$ cat config.mk
export PLATFORM = ihp-sg13g2
export DESIGN_NAME = coreuart_tx_scheduler_flat
export DESIGN_NICKNAME = d
export VERILOG_FILES = /design/src/rtl/coreuart_tx_scheduler_if.sv /design/src/rtl/coreuart_tx_scheduler.sv /design/src/flat_wrapper.sv
export SDC_FILE = /design/constraint.sdc
export NUM_CORES = 1
export LEC_CHECK = 0
export BUFFER_PORTS_ARGS = -buffer_cell sg13g2_buf_2
export CAP_MARGIN = 40
export CELL_PAD_IN_SITES_DETAIL_PLACEMENT = 0
export CELL_PAD_IN_SITES_GLOBAL_PLACEMENT = 2
export CORE_MARGIN = 25
export CORE_UTILIZATION = 34
export CTS_BUF_LIST = sg13g2_buf_8 sg13g2_buf_16
export DETAILED_ROUTE_END_ITERATION = 6
export GPL_TIMING_DRIVEN = 1
export PLACE_DENSITY = 0.82
export SLEW_MARGIN = 25
export SYNTH_ARGS = -nofsm -noshare
export SYNTH_HDL_FRONTEND = slang
export SYNTH_SLANG_ARGS = --single-unit
$ cat constraint.sdc
create_clock -name CLK -period 1.7 [get_ports CLK]
set_input_delay 0.085 -clock CLK [delete_from_list [all_inputs] [get_ports CLK]]
set_output_delay 0.085 -clock CLK [all_outputs]
set_load 0.05 [all_outputs]
$ cat src/rtl/coreuart_tx_scheduler_if.sv
// Purpose : requester-side and UART host-side bus of the TX scheduler.
// Latency : none, wires only.
// Backpr. : REQ_READY (one-hot) accepts a requester byte; UART_TXRDY paces the UART writes.
// Ports   : REQ_VALID/REQ_DATA/REQ_LAST/REQ_READY per requester; UART_TXRDY/CSN/WEN/DATA to the UART.
interface coreuart_tx_scheduler_if #(
    parameter int NUM_REQ = 4
);
    logic [NUM_REQ-1:0]   REQ_VALID;
    logic [8*NUM_REQ-1:0] REQ_DATA;
    logic [NUM_REQ-1:0]   REQ_LAST;
    logic [NUM_REQ-1:0]   REQ_READY;
    logic                 UART_TXRDY;
    logic                 UART_CSN;
    logic                 UART_WEN;
    logic [7:0]           UART_DATA;

    // master: requesters plus the UART, which drive the scheduler's inputs
    modport master (
        output REQ_VALID, REQ_DATA, REQ_LAST, UART_TXRDY,
        input  REQ_READY, UART_CSN, UART_WEN, UART_DATA
    );

    // slave: the scheduler itself
    modport slave (
        input  REQ_VALID, REQ_DATA, REQ_LAST, UART_TXRDY,
        output REQ_READY, UART_CSN, UART_WEN, UART_DATA
    );
endinterface

$ cat src/rtl/coreuart_tx_scheduler.sv
// Purpose : round-robin scheduler sharing one CoreUART transmitter among NUM_REQ byte requesters, with packet lock.
// Latency : accept in cycle N, UART write strobe in N+1; accept-to-accept spacing at least SETTLE_CYC+3.
// Backpr. : REQ_READY only in IDLE with UART_TXRDY=1; a held lock blocks other requesters until LAST or timeout.
// Ports   : CLK, RESET_N (async, active low); bus (slave modport); GRANT_ID, LOCKED, LOCK_DROP, BUSY status.
module coreuart_tx_scheduler #(
    parameter int NUM_REQ      = 4,
    parameter int SETTLE_CYC   = 2,
    parameter int LOCK_TIMEOUT = 255,
    localparam int IDW = (NUM_REQ > 1) ? $clog2(NUM_REQ) : 1
) (
    input  logic                 CLK,
    input  logic                 RESET_N,
    coreuart_tx_scheduler_if.slave bus,
    output logic [IDW-1:0]       GRANT_ID,
    output logic                 LOCKED,
    output logic                 LOCK_DROP,
    output logic                 BUSY
);
    typedef enum logic [1:0] {ST_IDLE, ST_WRITE, ST_SETTLE, ST_WAIT_RDY} state_t;

    localparam logic [3:0]  SETTLE_INIT = 4'(SETTLE_CYC - 1);
    localparam logic [15:0] LOCK_LIM    = 16'(LOCK_TIMEOUT);

    state_t             state, state_nxt;
    logic [IDW-1:0]     ptr;
    logic [3:0]         settle_cnt;
    logic [15:0]        lock_cnt;
    logic [7:0]         uart_data_q;

    logic [NUM_REQ-1:0] cand;
    logic [NUM_REQ-1:0] lock_mask;
    logic               win_found;
    logic [IDW-1:0]     win_idx;
    logic [7:0]         win_byte;
    logic               win_last;
    int                 pos;

    logic [NUM_REQ-1:0] ready_c;
    logic               csn_c;
    logic               wen_c;
    logic               accept;

    // Winner search from ptr+1 upward with wrap; iterating from the far end
    // down means the nearest set bit is the one left in win_idx.
    always_comb begin
        lock_mask = '0;
        pos       = 0;
        win_found = 1'b0;
        win_idx   = '0;
        cand      = bus.REQ_VALID;
        if (LOCKED) begin
            lock_mask[GRANT_ID] = 1'b1;
            cand = bus.REQ_VALID & lock_mask;
        end
        for (int k = NUM_REQ; k >= 1; k--) begin
            pos = int'(ptr) + k;
            if (pos >= NUM_REQ) pos = pos - NUM_REQ;
            if (cand[IDW'(pos)]) begin
                win_found = 1'b1;
                win_idx   = IDW'(pos);
            end
        end
        win_byte = bus.REQ_DATA[8*int'(win_idx) +: 8];
        win_last = bus.REQ_LAST[win_idx];
    end

    always_ff @(posedge CLK or negedge RESET_N) begin
        if (!RESET_N) state <= ST_IDLE;
        else          state <= state_nxt;
    end

    // READY is gated by RESET_N so nothing is accepted while reset is held.
    always_comb begin
        state_nxt = state;
        ready_c   = '0;
        csn_c     = 1'b1;
        wen_c     = 1'b1;
        accept    = 1'b0;
        case (state)
            ST_IDLE: begin
                if (RESET_N && bus.UART_TXRDY && win_found) begin
                    accept           = 1'b1;
                    ready_c[win_idx] = 1'b1;
                    state_nxt        = ST_WRITE;
                end
            end
            ST_WRITE: begin
                csn_c     = 1'b0;
                wen_c     = 1'b0;
                state_nxt = ST_SETTLE;
            end
            ST_SETTLE: begin
                // TXRDY is stale right after a write, so it is not looked at here
                if (settle_cnt == 4'd0) state_nxt = ST_WAIT_RDY;
            end
            ST_WAIT_RDY: begin
                if (bus.UART_TXRDY) state_nxt = ST_IDLE;
            end
            default: state_nxt = ST_IDLE;
        endcase
    end

    always_ff @(posedge CLK or negedge RESET_N) begin
        if (!RESET_N) begin
            uart_data_q <= 8'h00;
            GRANT_ID    <= '0;
            ptr         <= IDW'(NUM_REQ - 1);
            LOCKED      <= 1'b0;
            LOCK_DROP   <= 1'b0;
            lock_cnt    <= 16'd0;
            settle_cnt  <= 4'd0;
        end else begin
            LOCK_DROP <= 1'b0;
            if (state == ST_WRITE)
                settle_cnt <= SETTLE_INIT;
            else if (state == ST_SETTLE && settle_cnt != 4'd0)
                settle_cnt <= settle_cnt - 4'd1;

            if (accept) begin
                uart_data_q <= win_byte;
                GRANT_ID    <= win_idx;
                ptr         <= win_idx;
                LOCKED      <= ~win_last;
                lock_cnt    <= 16'd0;
            end else if (state == ST_IDLE && LOCKED && !bus.REQ_VALID[GRANT_ID]) begin
                // the lock is released on the edge where the idle count reaches the limit
                if (lock_cnt != LOCK_LIM) begin
                    lock_cnt <= lock_cnt + 16'd1;
                    if (lock_cnt == LOCK_LIM - 16'd1) begin
                        LOCKED    <= 1'b0;
                        LOCK_DROP <= 1'b1;
                    end
                end
            end
        end
    end

    assign bus.REQ_READY = ready_c;
    assign bus.UART_CSN  = csn_c;
    assign bus.UART_WEN  = wen_c;
    assign bus.UART_DATA = uart_data_q;
    assign BUSY          = (state != ST_IDLE);
endmodule

$ cat src/flat_wrapper.sv
// flat-port wrapper written by rule: the top's interface ports become plain ports
module coreuart_tx_scheduler_flat 
#(
    parameter int NUM_REQ      = 4,
    parameter int SETTLE_CYC   = 2,
    parameter int LOCK_TIMEOUT = 255,
    localparam int IDW = (NUM_REQ > 1) ? $clog2(NUM_REQ) : 1
)
  (CLK, RESET_N, GRANT_ID, LOCKED, LOCK_DROP, BUSY, bus_REQ_VALID, bus_REQ_DATA, bus_REQ_LAST, bus_UART_TXRDY, bus_REQ_READY, bus_UART_CSN, bus_UART_WEN, bus_UART_DATA);
  coreuart_tx_scheduler_if #(.NUM_REQ(NUM_REQ)) bus_i ();
  input  logic CLK;
  input  logic RESET_N;
  output logic [IDW-1:0] GRANT_ID;
  output logic LOCKED;
  output logic LOCK_DROP;
  output logic BUSY;
  input wire logic [$bits(bus_i.REQ_VALID)-1:0] bus_REQ_VALID;
  input wire logic [$bits(bus_i.REQ_DATA)-1:0] bus_REQ_DATA;
  input wire logic [$bits(bus_i.REQ_LAST)-1:0] bus_REQ_LAST;
  input wire logic [$bits(bus_i.UART_TXRDY)-1:0] bus_UART_TXRDY;
  output wire logic [$bits(bus_i.REQ_READY)-1:0] bus_REQ_READY;
  output wire logic [$bits(bus_i.UART_CSN)-1:0] bus_UART_CSN;
  output wire logic [$bits(bus_i.UART_WEN)-1:0] bus_UART_WEN;
  output wire logic [$bits(bus_i.UART_DATA)-1:0] bus_UART_DATA;
  assign bus_i.REQ_VALID = bus_REQ_VALID;
  assign bus_i.REQ_DATA = bus_REQ_DATA;
  assign bus_i.REQ_LAST = bus_REQ_LAST;
  assign bus_i.UART_TXRDY = bus_UART_TXRDY;
  assign bus_REQ_READY = bus_i.REQ_READY;
  assign bus_UART_CSN = bus_i.UART_CSN;
  assign bus_UART_WEN = bus_i.UART_WEN;
  assign bus_UART_DATA = bus_i.UART_DATA;
  coreuart_tx_scheduler #(.NUM_REQ(NUM_REQ), .SETTLE_CYC(SETTLE_CYC), .LOCK_TIMEOUT(LOCK_TIMEOUT)) u_core (.CLK(CLK), .RESET_N(RESET_N), .bus(bus_i), .GRANT_ID(GRANT_ID), .LOCKED(LOCKED), .LOCK_DROP(LOCK_DROP), .BUSY(BUSY));
endmodule
==> results.py, run 1 <==
metrics = {
    "global_route": {
        "grt_max_degree": 9,
        "metal2_usage": 0.0973,
        "grt_usage": 0.0454,
        "grt_use_metal4": 0,
        "first_global_vias": 2000,
        "grt_pass1_wl_um": 12400,
        "antenna_found_initial": 0,
        "overflow": 0,
        "grtUsagemetal3": 0.0852,
        "busiest_layer": "Metal2",
    },
    "layout": {
        "antenna_cells": 0,
        "final_layout_size_suffix_gt1_frac": 0.244,
        "seq_area_mm2": 0.00176,
        "final_area_mm2": 0.00475,
        "nNetsFinal": 369,
        "area_growth_pct": 20.2,
        "fillers": 732,
        "multi_input_area_mm2": 0.00185,
    },
    "power_and_ir_drop": {
        "pwr-share-comb": 0.349,
        "p_leak_nw": 432,
        "seq_power_share": 0.466,
        "swShare": 0.306,
        "ir_drop_v": 0.00525,
        "power.internal_mw": 2.36,
        "p_per_area_mw_per_mm2": 716,
        "power_frac_clock": 0.185,
        "power_switching_mw": 1.04,
    },
    "floorplanning": {
        "core_area_mm2": 0.0113,
        "start_util": 0.349,
        "die_h_um": 158,
        "taps": 0,
        "fp.dieW_um": 158,
        "dieArea_mm2": 0.0249,
        "io_pins": 62,
        "rows": 28,
    },
    "route": {
        "first_iter_violations": 66,
        "avgViaCountPerCell": 5.63,
        "dr_wl_metal3_um": 4180,
        "wl_um": 8080,
        "num_vias": 1846,
        "dr_wl_metal4_um": 17,
        "wl_metal2_um": 3880,
        "wl_per_cell_um": 24.6,
        "ant_nets": 0,
        "drc": 0,
        "first_pass_iters": 4,
    },
    "setup_path": {
        "start_kind": "flip-flop",
        "cp.arrival_ns": 1.49,
        "startpoint": "u_core.GRANT_ID[0]$_DFFE_PN0P_",
        "criticalPathCategory": "reg -> out",
        "crit_end": "bus_REQ_READY[0]",
        "endpoint_kind": "output port",
        "reg2reg_from": "u_core.GRANT_ID[0]$_DFFE_PN0P_",
        "cp_num_buf_inv": 1,
        "cp_num_cells": 7,
        "reg2reg_depth": 7,
        "reg2reg_setup_slack_ns": 0.16,
        "critPathRequiredTime_ns": 1.62,
        "crit_slowest_cell": "dfrbpq_1",
        "crit_family": "simple AND/OR/NAND/NOR gates",
        "worstPathMaxFanout": 7,
        "r2r_end": "u_core.bus.UART_DATA[5]$_DFFE_PN0P_",
        "worstPathCellList": "mux2_1, a22oi_1, nand3_1, and4_1, and2_2, nor2b_1, buf_2",
        "slowest_delay_ns": 0.28,
    },
    "yosys": {
        "yosys-top-cells-area": "dfrbpq_1 45%, mux2_1 8.7%, inv_1 5.2%",
        "syn_area_mm2": 0.00395,
        "syn_avg_cell_area_um2": 16.0,
        "synth_top_area_share": 0.446,
        "synth_top_area_cell": "dfrbpq_1",
        "ys_ff_latch": 36,
        "synth.net_count": 290,
        "yosysMostFrequentCell": "inv_1",
        "ys_seq_area_frac": 0.446,
        "synth_cell_types": 36,
        "netlist_instances": 247,
        "yosysWarnings": 1,
        "synth_commonest_cells": "38 x inv_1, 36 x dfrbpq_1, 28 x nor2_1",
        "synthFlopType": "dfrbpq_1",
    },
    "sta": {
        "maxSlewViolCount": 0,
        "finalCriticalPeriod_ns": 1.57,
        "maxSlewHeadroom": 0.916,
        "fin_skew_ns": 0.00291,
        "holdWs_ns": 0.140,
        "setup_ws_ns": 0.128,
        "setup_violations": 0,
        "hold_viol": 0,
        "worst_pin_slew_ns": 0.211,
        "max_clock_freq_mhz": 636,
        "fin_crit_sh": 0.925,
        "drv_fanout": 0,
        "fin_setup_tns_ns": 0,
        "rsz0062_at_grt": "no",
    },
    "clock_tree": {
        "worstSkewPairLatency_ns": 0.17,
        "cts_tree": "done",
        "cts_root_buffer": "buf_8",
        "cts_resized": 0,
        "cts-htree-levels": 3,
        "numCtsBuffers": 9,
        "postCtsSetupRepairBufs": 0,
        "clock-sinks": 36,
        "holdBufCountCts": 0,
        "path_clk_slew_ns": 0.03,
        "clock_path_buffers": 2,
    },
    "placed_design": {
        "dpl_worst_slack_ns": 0.180,
        "dpl-instance-area_mm2": 0.00451,
        "io_buffers": 61,
        "place.gp.congestion": 0.576,
        "dp_hpwl_um": 6510,
    },
    "run": {
        "cap_violations": 0,
    },
    "worst_hold_path": {
        "hold_class": "in -> async",
    },
    "outcome": {
        "status": "finished clean",
    },
}
## flip-flops by register name, summed over array words and instances (netlist names)
register	flops
u_core.GRANT_ID	2
u_core.LOCKED	1
u_core.LOCK_DROP	1
u_core.bus.UART_DATA	8
u_core.lock_cnt	16
u_core.ptr	2
u_core.settle_cnt	4
u_core.state	2
## metrics by stage
step           cells  power, mW   util
2_1_floorplan    247       2.49      -
3_3_place_gp     315       2.79  0.398
3_5_place_dp     315       2.79  0.398
4_1_cts          328       3.43  0.419
5_1_grt          328       3.58  0.419
6_report         328       3.40  0.419
## power by group through the flow
stage	clock network (mW)	logic (mW)	registers [mW]
2_1_floorplan	0	0.730	1.76
3_3_place_gp	0	1.20	1.59
3_5_place_dp	0	1.20	1.59
4_1_cts	0.643	1.20	1.58
5_1_grt	0.679	1.29	1.61
6_report	0.629	1.19	1.58
## metal layers
metal,vias up,part of all wire
Metal1,1024,-
Metal2,816,0.48
Metal3,6,0.52
Metal4,0,0.0021
Metal5,-,0
## worst min path at each step
stage | from | to | cells past startpoint
finish | RESET_N | u_core.GRANT_ID[1]$_DFFE_PN0P_ | 1
detailed placement | u_core.settle_cnt[3]$_DFFE_PN0P_ | u_core.settle_cnt[3]$_DFFE_PN0P_ | 2
CTS | RESET_N | u_core.GRANT_ID[1]$_DFFE_PN0P_ | 1
global placement | u_core.settle_cnt[3]$_DFFE_PN0P_ | u_core.settle_cnt[3]$_DFFE_PN0P_ | 2
global route | RESET_N | u_core.GRANT_ID[1]$_DFFE_PN0P_ | 1
floorplan | RESET_N | u_core.GRANT_ID[0]$_DFFE_PN0P_ | 0
## cell type report
| class | instances | share of cell area |
|---|---|---|
| multi-input combinational | 161 | 0.390 |
| sequential | 36 | 0.372 |
| timing repair buffer | 79 | 0.144 |
| inverter | 39 | 0.0455 |
| clock buffer | 9 | 0.0447 |
| clock inverter | 4 | 0.00459 |
## cell usage in the layout (no fill, tap or decap), types with 2 or more instances in the layout
| cell | synthesis | routed |
|---|---|---|
| and4_1 | 4 | 4 |
| a21oi_1 | 8 | 8 |
| nand3_1 | 12 | 12 |
| or2_1 | 2 | 2 |
| nand2_1 | 9 | 9 |
| buf_1 | 6 | 18 |
| nor2_2 | 3 | 3 |
| a22oi_1 | 2 | 2 |
| a21o_1 | 2 | 2 |
| dfrbpq_1 | 36 | 36 |
| nor4_1 | 3 | 3 |
| nor3_1 | 6 | 6 |
| a21oi_2 | 2 | 2 |
| buf_8 | 2 | 9 |
| nand4_1 | 4 | 4 |
| a221oi_1 | 8 | 8 |
| nor2b_1 | 3 | 3 |
| inv_2 | 1 | 2 |
| nor2_1 | 28 | 28 |
| o21ai_1 | 9 | 9 |
| xnor2_1 | 5 | 5 |
| xor2_1 | 10 | 10 |
| inv_1 | 38 | 41 |
| buf_2 | 2 | 61 |
| mux2_1 | 19 | 19 |
| nand2b_1 | 4 | 4 |
| mux4_1 | 2 | 2 |
| and2_1 | 9 | 9 |
## cell families (layout without fill, tap and decap cells)
logic type                after synthesis  after routing  share of synthesized area
muxes                                  21             21                      0.107
buffers and inverters                  50            131                     0.0854
DFF                                    36             36                      0.446
and+or+nand+nor                        94             94                      0.219
AOI/OAI and AO/OA                      31             31                     0.0877
xor gates and xnor gates               15             15                     0.0551
No activity file was read; power rests on OpenSTA's default activity.
==> run 2: changes to the inputs <==
==> constraint.sdc (replaced) <==
create_clock -name CLK -period 1.5 [get_ports CLK]
set_input_delay 0.075 -clock CLK [delete_from_list [all_inputs] [get_ports CLK]]
set_output_delay 0.075 -clock CLK [all_outputs]
set_load 0.05 [all_outputs]
==> run 2 against run 1 <==
Compared with the run above: die area unchanged; worst hold slack improved by 0.011 ns; critical path type unchanged; clock-buffer cell count unchanged.
==> results.py, run 2 (synthesis gave the netlist of run 1 again) <==
metrics = {
    "power_and_ir_drop": {
        "seq_power_share": 0.452,
        "ir_drop_v": 0.00631,
        "pwr-share-comb": 0.368,
        "swShare": 0.304,
        "power_frac_clock": 0.180,
        "total_power_mw": 3.96,
        "p_leak_nw": 427,
        "power_switching_mw": 1.20,
        "power.internal_mw": 2.76,
        "p_per_area_mw_per_mm2": 821,
    },
    "sta": {
        "max_clock_freq_mhz": 711,
        "rsz0062_at_grt": "no",
        "fin_crit_sh": 0.938,
        "maxSlewViolCount": 0,
        "setup_violations": 0,
        "worst_pin_slew_ns": 0.223,
        "fin_setup_tns_ns": 0,
        "hold_viol": 0,
        "maxSlewHeadroom": 0.911,
        "finalCriticalPeriod_ns": 1.41,
        "fin_skew_ns": 0.00316,
        "drv_fanout": 0,
    },
    "run": {
        "cap_violations": 0,
    },
    "floorplanning": {
        "dieArea_mm2": 0.0249,
        "taps": 0,
        "io_pins": 62,
        "fp.dieW_um": 158,
        "core_area_mm2": 0.0113,
        "start_util": 0.349,
        "die_h_um": 158,
        "rows": 28,
    },
    "setup_path": {
        "worstPathMaxFanout": 7,
        "criticalPathCategory": "reg -> out",
        "critPathRequiredTime_ns": 1.42,
        "slowest_delay_ns": 0.23,
        "worstPathCellList": "mux2_1, a22oi_1, nand3_1, and4_2, and2_2, and2_1, buf_2",
        "cp_num_buf_inv": 1,
        "startpoint": "u_core.GRANT_ID[0]$_DFFE_PN0P_",
        "reg2reg_from": "u_core.GRANT_ID[0]$_DFFE_PN0P_",
        "crit_family": "simple AND/OR/NAND/NOR gates",
        "start_kind": "flip-flop",
        "endpoint_kind": "output port",
        "crit_slowest_cell": "dfrbpq_2",
        "cp.arrival_ns": 1.33,
    },
    "worst_hold_path": {
        "hp-start": "bus_UART_TXRDY",
        "hold_class": "in -> reg",
    },
    "global_route": {
        "grt_pass1_wl_um": 12700,
        "overflow": 0,
        "grt_max_degree": 9,
        "antenna_found_initial": 0,
        "first_global_vias": 2026,
        "grt_usage": 0.0468,
    },
    "clock_tree": {
        "worstSkewPairLatency_ns": 0.17,
        "cts_root_buffer": "buf_8",
        "numCtsBuffers": 9,
        "clock_path_buffers": 2,
        "clock-sinks": 36,
        "cts-htree-levels": 3,
        "holdBufCountCts": 0,
        "cts_tree": "done",
        "path_clk_slew_ns": 0.03,
    },
    "layout": {
        "layout_common_cells": "62 x buf_2, 42 x inv_1, 34 x dfrbpq_1",
        "layout_commonest_cell": "buf_2",
        "largest_reg_flops": 16,
        "final_core_util": 0.426,
        "final_layout_size_suffix_gt1_frac": 0.269,
        "regMostFlops": "u_core.lock_cnt",
        "nNetsFinal": 372,
        "antenna_cells": 0,
        "area_growth_pct": 22.2,
    },
    "route": {
        "avgViaCountPerCell": 5.69,
        "first_pass_iters": 4,
        "first_iter_violations": 49,
        "wl_per_cell_um": 24.4,
        "drc": 0,
        "ant_nets": 0,
        "num_vias": 1884,
        "wl_um": 8090,
    },
    "outcome": {
        "status": "finished clean",
    },
    "placed_design": {
        "place.gp.congestion": 0.559,
        "dp_hpwl_um": 6500,
        "io_buffers": 61,
    },
}
run 2: cell count changes in the layout (fill, tap and decap cells not counted), moves of 2 or more:
cell / before / now
dfrbpq_2: 0 / 2
dfrbpq_1: 36 / 34
buf_8: 9 / 11
and4_2: 1 / 3
and4_1: 4 / 2
run 2: power groups by stage:
| stage | clock, mW | sequential [mW] | combinational, mW |
|---|---|---|---|
| finish | 0.712 | 1.79 | 1.46 |
| global route | 0.776 | 1.82 | 1.60 |
| CTS | 0.730 | 1.79 | 1.48 |
| detailed placement | 0 | 1.79 | 1.46 |
| global placement | 0 | 1.79 | 1.47 |
| floorplan | 0 | 2.00 | 0.834 |
run 2: final cells by class:
cell class | instances | area (µm²)
clock buffer | 9 | 212
fill | 726 | 6500
clock inverter | 4 | 21.8
multi-input combinational | 161 | 1860
inverter | 39 | 214
sequential | 36 | 1770
timing repair buffer | 82 | 748
run 2: timing repair:
action | CTS | global route
setup buffers | 1 | 1
gates resized for setup | 1 | 4
setup endpoints to repair | 3 | 17
pin swaps | 1 | 1
run 2: final timing paths:
check | endpoint | slack, ns | cells after the start
min in group asynchronous | u_core.GRANT_ID[0]$_DFFE_PN0P_ | 0.16 | 1
worst max register to register | u_core.lock_cnt[4]$_DFFE_PN0P_ | 0.13 | 6
worst max-delay path | bus_REQ_READY[2] | 0.09 | 7
max in group asynchronous | u_core.bus.UART_DATA[2]$_DFFE_PN0P_ | 0.69 | 4
worst min register to register | u_core.settle_cnt[3]$_DFFE_PN0P_ | 0.30 | 2
worst min-delay path | u_core.state[0]$_DFFE_PN0P_ | 0.15 | 4
run 2: layer usage:
layer,global-route usage,wire length (µm),vias to the layer above
Metal2,0.101,3730,836
Metal3,0.0869,4330,19
Metal4,0,31,6
Metal5,0,6,-
Metal1,-,-,1023
run 2: stage by stage:
| step | std cells | worst slack [ns] | area [µm²] | hold slack (ns) |
|---|---|---|---|---|
| 2_1_floorplan | 247 | 0.00746 | 3960 | 0.172 |
| 3_3_place_gp | 316 | 0.120 | 4560 | 0.291 |
| 3_5_place_dp | 316 | 0.0703 | 4560 | 0.295 |
| 4_1_cts | 330 | 0.0104 | 4810 | 0.155 |
| 5_1_grt | 331 | 0.00737 | 4830 | 0.171 |
| 6_report | 331 | 0.0933 | 4830 | 0.151 |
run 2: tightest hold or removal path, stage by stage:
cell,delay [ns]
buf_2,0.08
nor2_1,0.04
a21oi_1,0.05
o21ai_1,0.05
==> run 3: changes to the inputs <==
==> constraint.sdc (replaced) <==
create_clock -name CLK -period 1.3 [get_ports CLK]
set_input_delay 0.065 -clock CLK [delete_from_list [all_inputs] [get_ports CLK]]
set_output_delay 0.065 -clock CLK [all_outputs]
set_load 0.05 [all_outputs]
==> run 3 against run 2 <==
Compared with the run above: the flow now finishes with violations (negative setup slack); clock-buffer cell count did not move; first-iteration DRC count rose by 96%; combinational power rose by 41%; largest power group unchanged; largest cell class unchanged; highest routed layer is now Metal4; final cell count rose by 10%; power rose by 25%; critical endpoint is now bus_REQ_READY[0]; design area rose by 9.3%.
==> results.py, run 3 (synthesis gave the netlist of run 1 again) <==
metrics = {
    "layout": {
        "area_growth_pct": 33.5,
        "largest_reg_flops": 16,
        "regMostFlops": "u_core.lock_cnt",
        "antenna_cells": 0,
        "layout_commonest_cell": "buf_2",
        "layout_common_cells": "71 x buf_2, 44 x inv_1, 32 x dfrbpq_1",
        "nNetsFinal": 403,
        "final_core_util": 0.466,
        "final_layout_size_suffix_gt1_frac": 0.315,
        "final_cells": 365,
    },
    "sta": {
        "fin_crit_sh": 1.02,
        "maxSlewHeadroom": 0.907,
        "holdWs_ns": 0.0946,
        "hold_viol": 0,
        "finalCriticalPeriod_ns": 1.33,
        "setup_violations": 8,
        "fin_setup_tns_ns": -0.0734,
        "drv_fanout": 0,
        "maxSlewViolCount": 0,
        "max_clock_freq_mhz": 754,
        "worst_pin_slew_ns": 0.232,
        "rsz0062_at_grt": "yes",
        "setup_ws_ns": -0.0256,
        "fin_skew_ns": 0.00352,
    },
    "floorplanning": {
        "taps": 0,
        "die_h_um": 158,
        "start_util": 0.349,
        "io_pins": 62,
        "fp.dieW_um": 158,
        "rows": 28,
        "dieArea_mm2": 0.0249,
        "core_area_mm2": 0.0113,
    },
    "global_route": {
        "grt_max_degree": 9,
        "grt_pass1_wl_um": 14000,
        "first_global_vias": 2193,
        "grt_usage": 0.0513,
        "antenna_found_initial": 0,
        "overflow": 0,
    },
    "power_and_ir_drop": {
        "ir_drop_v": 0.0187,
        "p_per_area_mw_per_mm2": 941,
        "p_leak_nw": 411,
        "total_power_mw": 4.97,
    },
    "route": {
        "first_iter_violations": 96,
        "wl_um": 8910,
        "first_pass_iters": 4,
        "wl_per_cell_um": 24.4,
        "avgViaCountPerCell": 5.43,
        "drc": 0,
        "ant_nets": 0,
        "num_vias": 1981,
    },
    "setup_path": {
        "endpoint_kind": "output port",
        "reg2reg_from": "u_core.GRANT_ID[0]$_DFFE_PN0P_",
        "r2r_end": "u_core.bus.UART_DATA[4]$_DFFE_PN0P_",
        "critPathRequiredTime_ns": 1.24,
        "cp.arrival_ns": 1.26,
        "crit_slowest_cell": "dfrbpq_2",
        "criticalPathCategory": "reg -> out",
        "crit_family": "simple AND/OR/NAND/NOR gates",
        "reg2reg_depth": 9,
        "cp_num_buf_inv": 3,
        "slowest_delay_ns": 0.21,
        "worstPathMaxFanout": 6,
        "reg2reg_setup_slack_ns": -0.01,
        "crit_end": "bus_REQ_READY[0]",
        "startpoint": "u_core.GRANT_ID[0]$_DFFE_PN0P_",
        "path_common_cell": "buf_1",
        "worstPathCellList": "buf_1, nand2b_1, buf_1, nor2_1, o21ai_1, and4_2, and2_2, nor2b_2, buf_8",
        "start_kind": "flip-flop",
        "cp_num_cells": 9,
    },
    "clock_tree": {
        "path_clk_slew_ns": 0.03,
        "numCtsBuffers": 9,
        "clock-sinks": 36,
        "worstSkewPairLatency_ns": 0.17,
        "cts_tree": "done",
        "cts-htree-levels": 3,
        "holdBufCountCts": 0,
        "clock_path_buffers": 2,
        "cts_root_buffer": "buf_8",
    },
    "outcome": {
        "failed_checks": "negative setup slack",
        "status": "finished with violations",
    },
    "placed_design": {
        "place.gp.congestion": 0.560,
        "io_buffers": 61,
        "placed_cells": 332,
        "dp_hpwl_um": 6930,
    },
    "run": {
        "cap_violations": 0,
    },
    "worst_hold_path": {
        "hold_class": "in -> async",
    },
}
[run 3: worst min path at each step]
stage | start | endpoint | slack [ns] | cells after the start
finish | RESET_N | u_core.GRANT_ID[1]$_DFFE_PN0P_ | 0.09 | 1
global route | RESET_N | u_core.GRANT_ID[1]$_DFFE_PN0P_ | 0.09 | 1
CTS | RESET_N | u_core.GRANT_ID[1]$_DFFE_PN0P_ | 0.09 | 1
detailed placement | RESET_N | u_core.GRANT_ID[1]$_DFFE_PN0P_ | 0.27 | 1
floorplan | RESET_N | u_core.LOCK_DROP$_DFF_PN0_ | 0.16 | 0
global placement | RESET_N | u_core.GRANT_ID[1]$_DFFE_PN0P_ | 0.28 | 1
[run 3: layer usage]
| metal | global-route usage | routed length (µm) |
|---|---|---|
| Metal2 | 0.119 | 4440 |
| Metal3 | 0.0895 | 4370 |
| Metal4 | 0 | 105 |
| Metal5 | 0 | 0 |
[run 3: through the flow]
stage | worst slack [ns] | area (µm²)
after floorplan | -0.0199 | 3990
after global placement | 0.00267 | 4700
after detailed placement | -0.0695 | 4700
after CTS | -0.0102 | 5150
after global routing | -0.126 | 5270
final | -0.0256 | 5270
[run 3: area by class of cell]
class,instances,area [µm²]
multi-input combinational,161,1890
inverter,39,220
timing repair buffer,113,1140
clock inverter,7,38.1
sequential,36,1770
clock buffer,9,212
fill,687,6050
[run 3: where the power goes]
part	internal [mW]	switching, mW
Clock	0.524	0.325
Sequential	1.91	0.152
Combinational	1.03	1.03
[run 3: repair_timing]
item,in CTS,in global routing
setup buffers,13,4
endpoints found under the setup margin,15,27
gates resized for setup,14,19
pin swaps,10,13
endpoints found under the hold margin,0,0
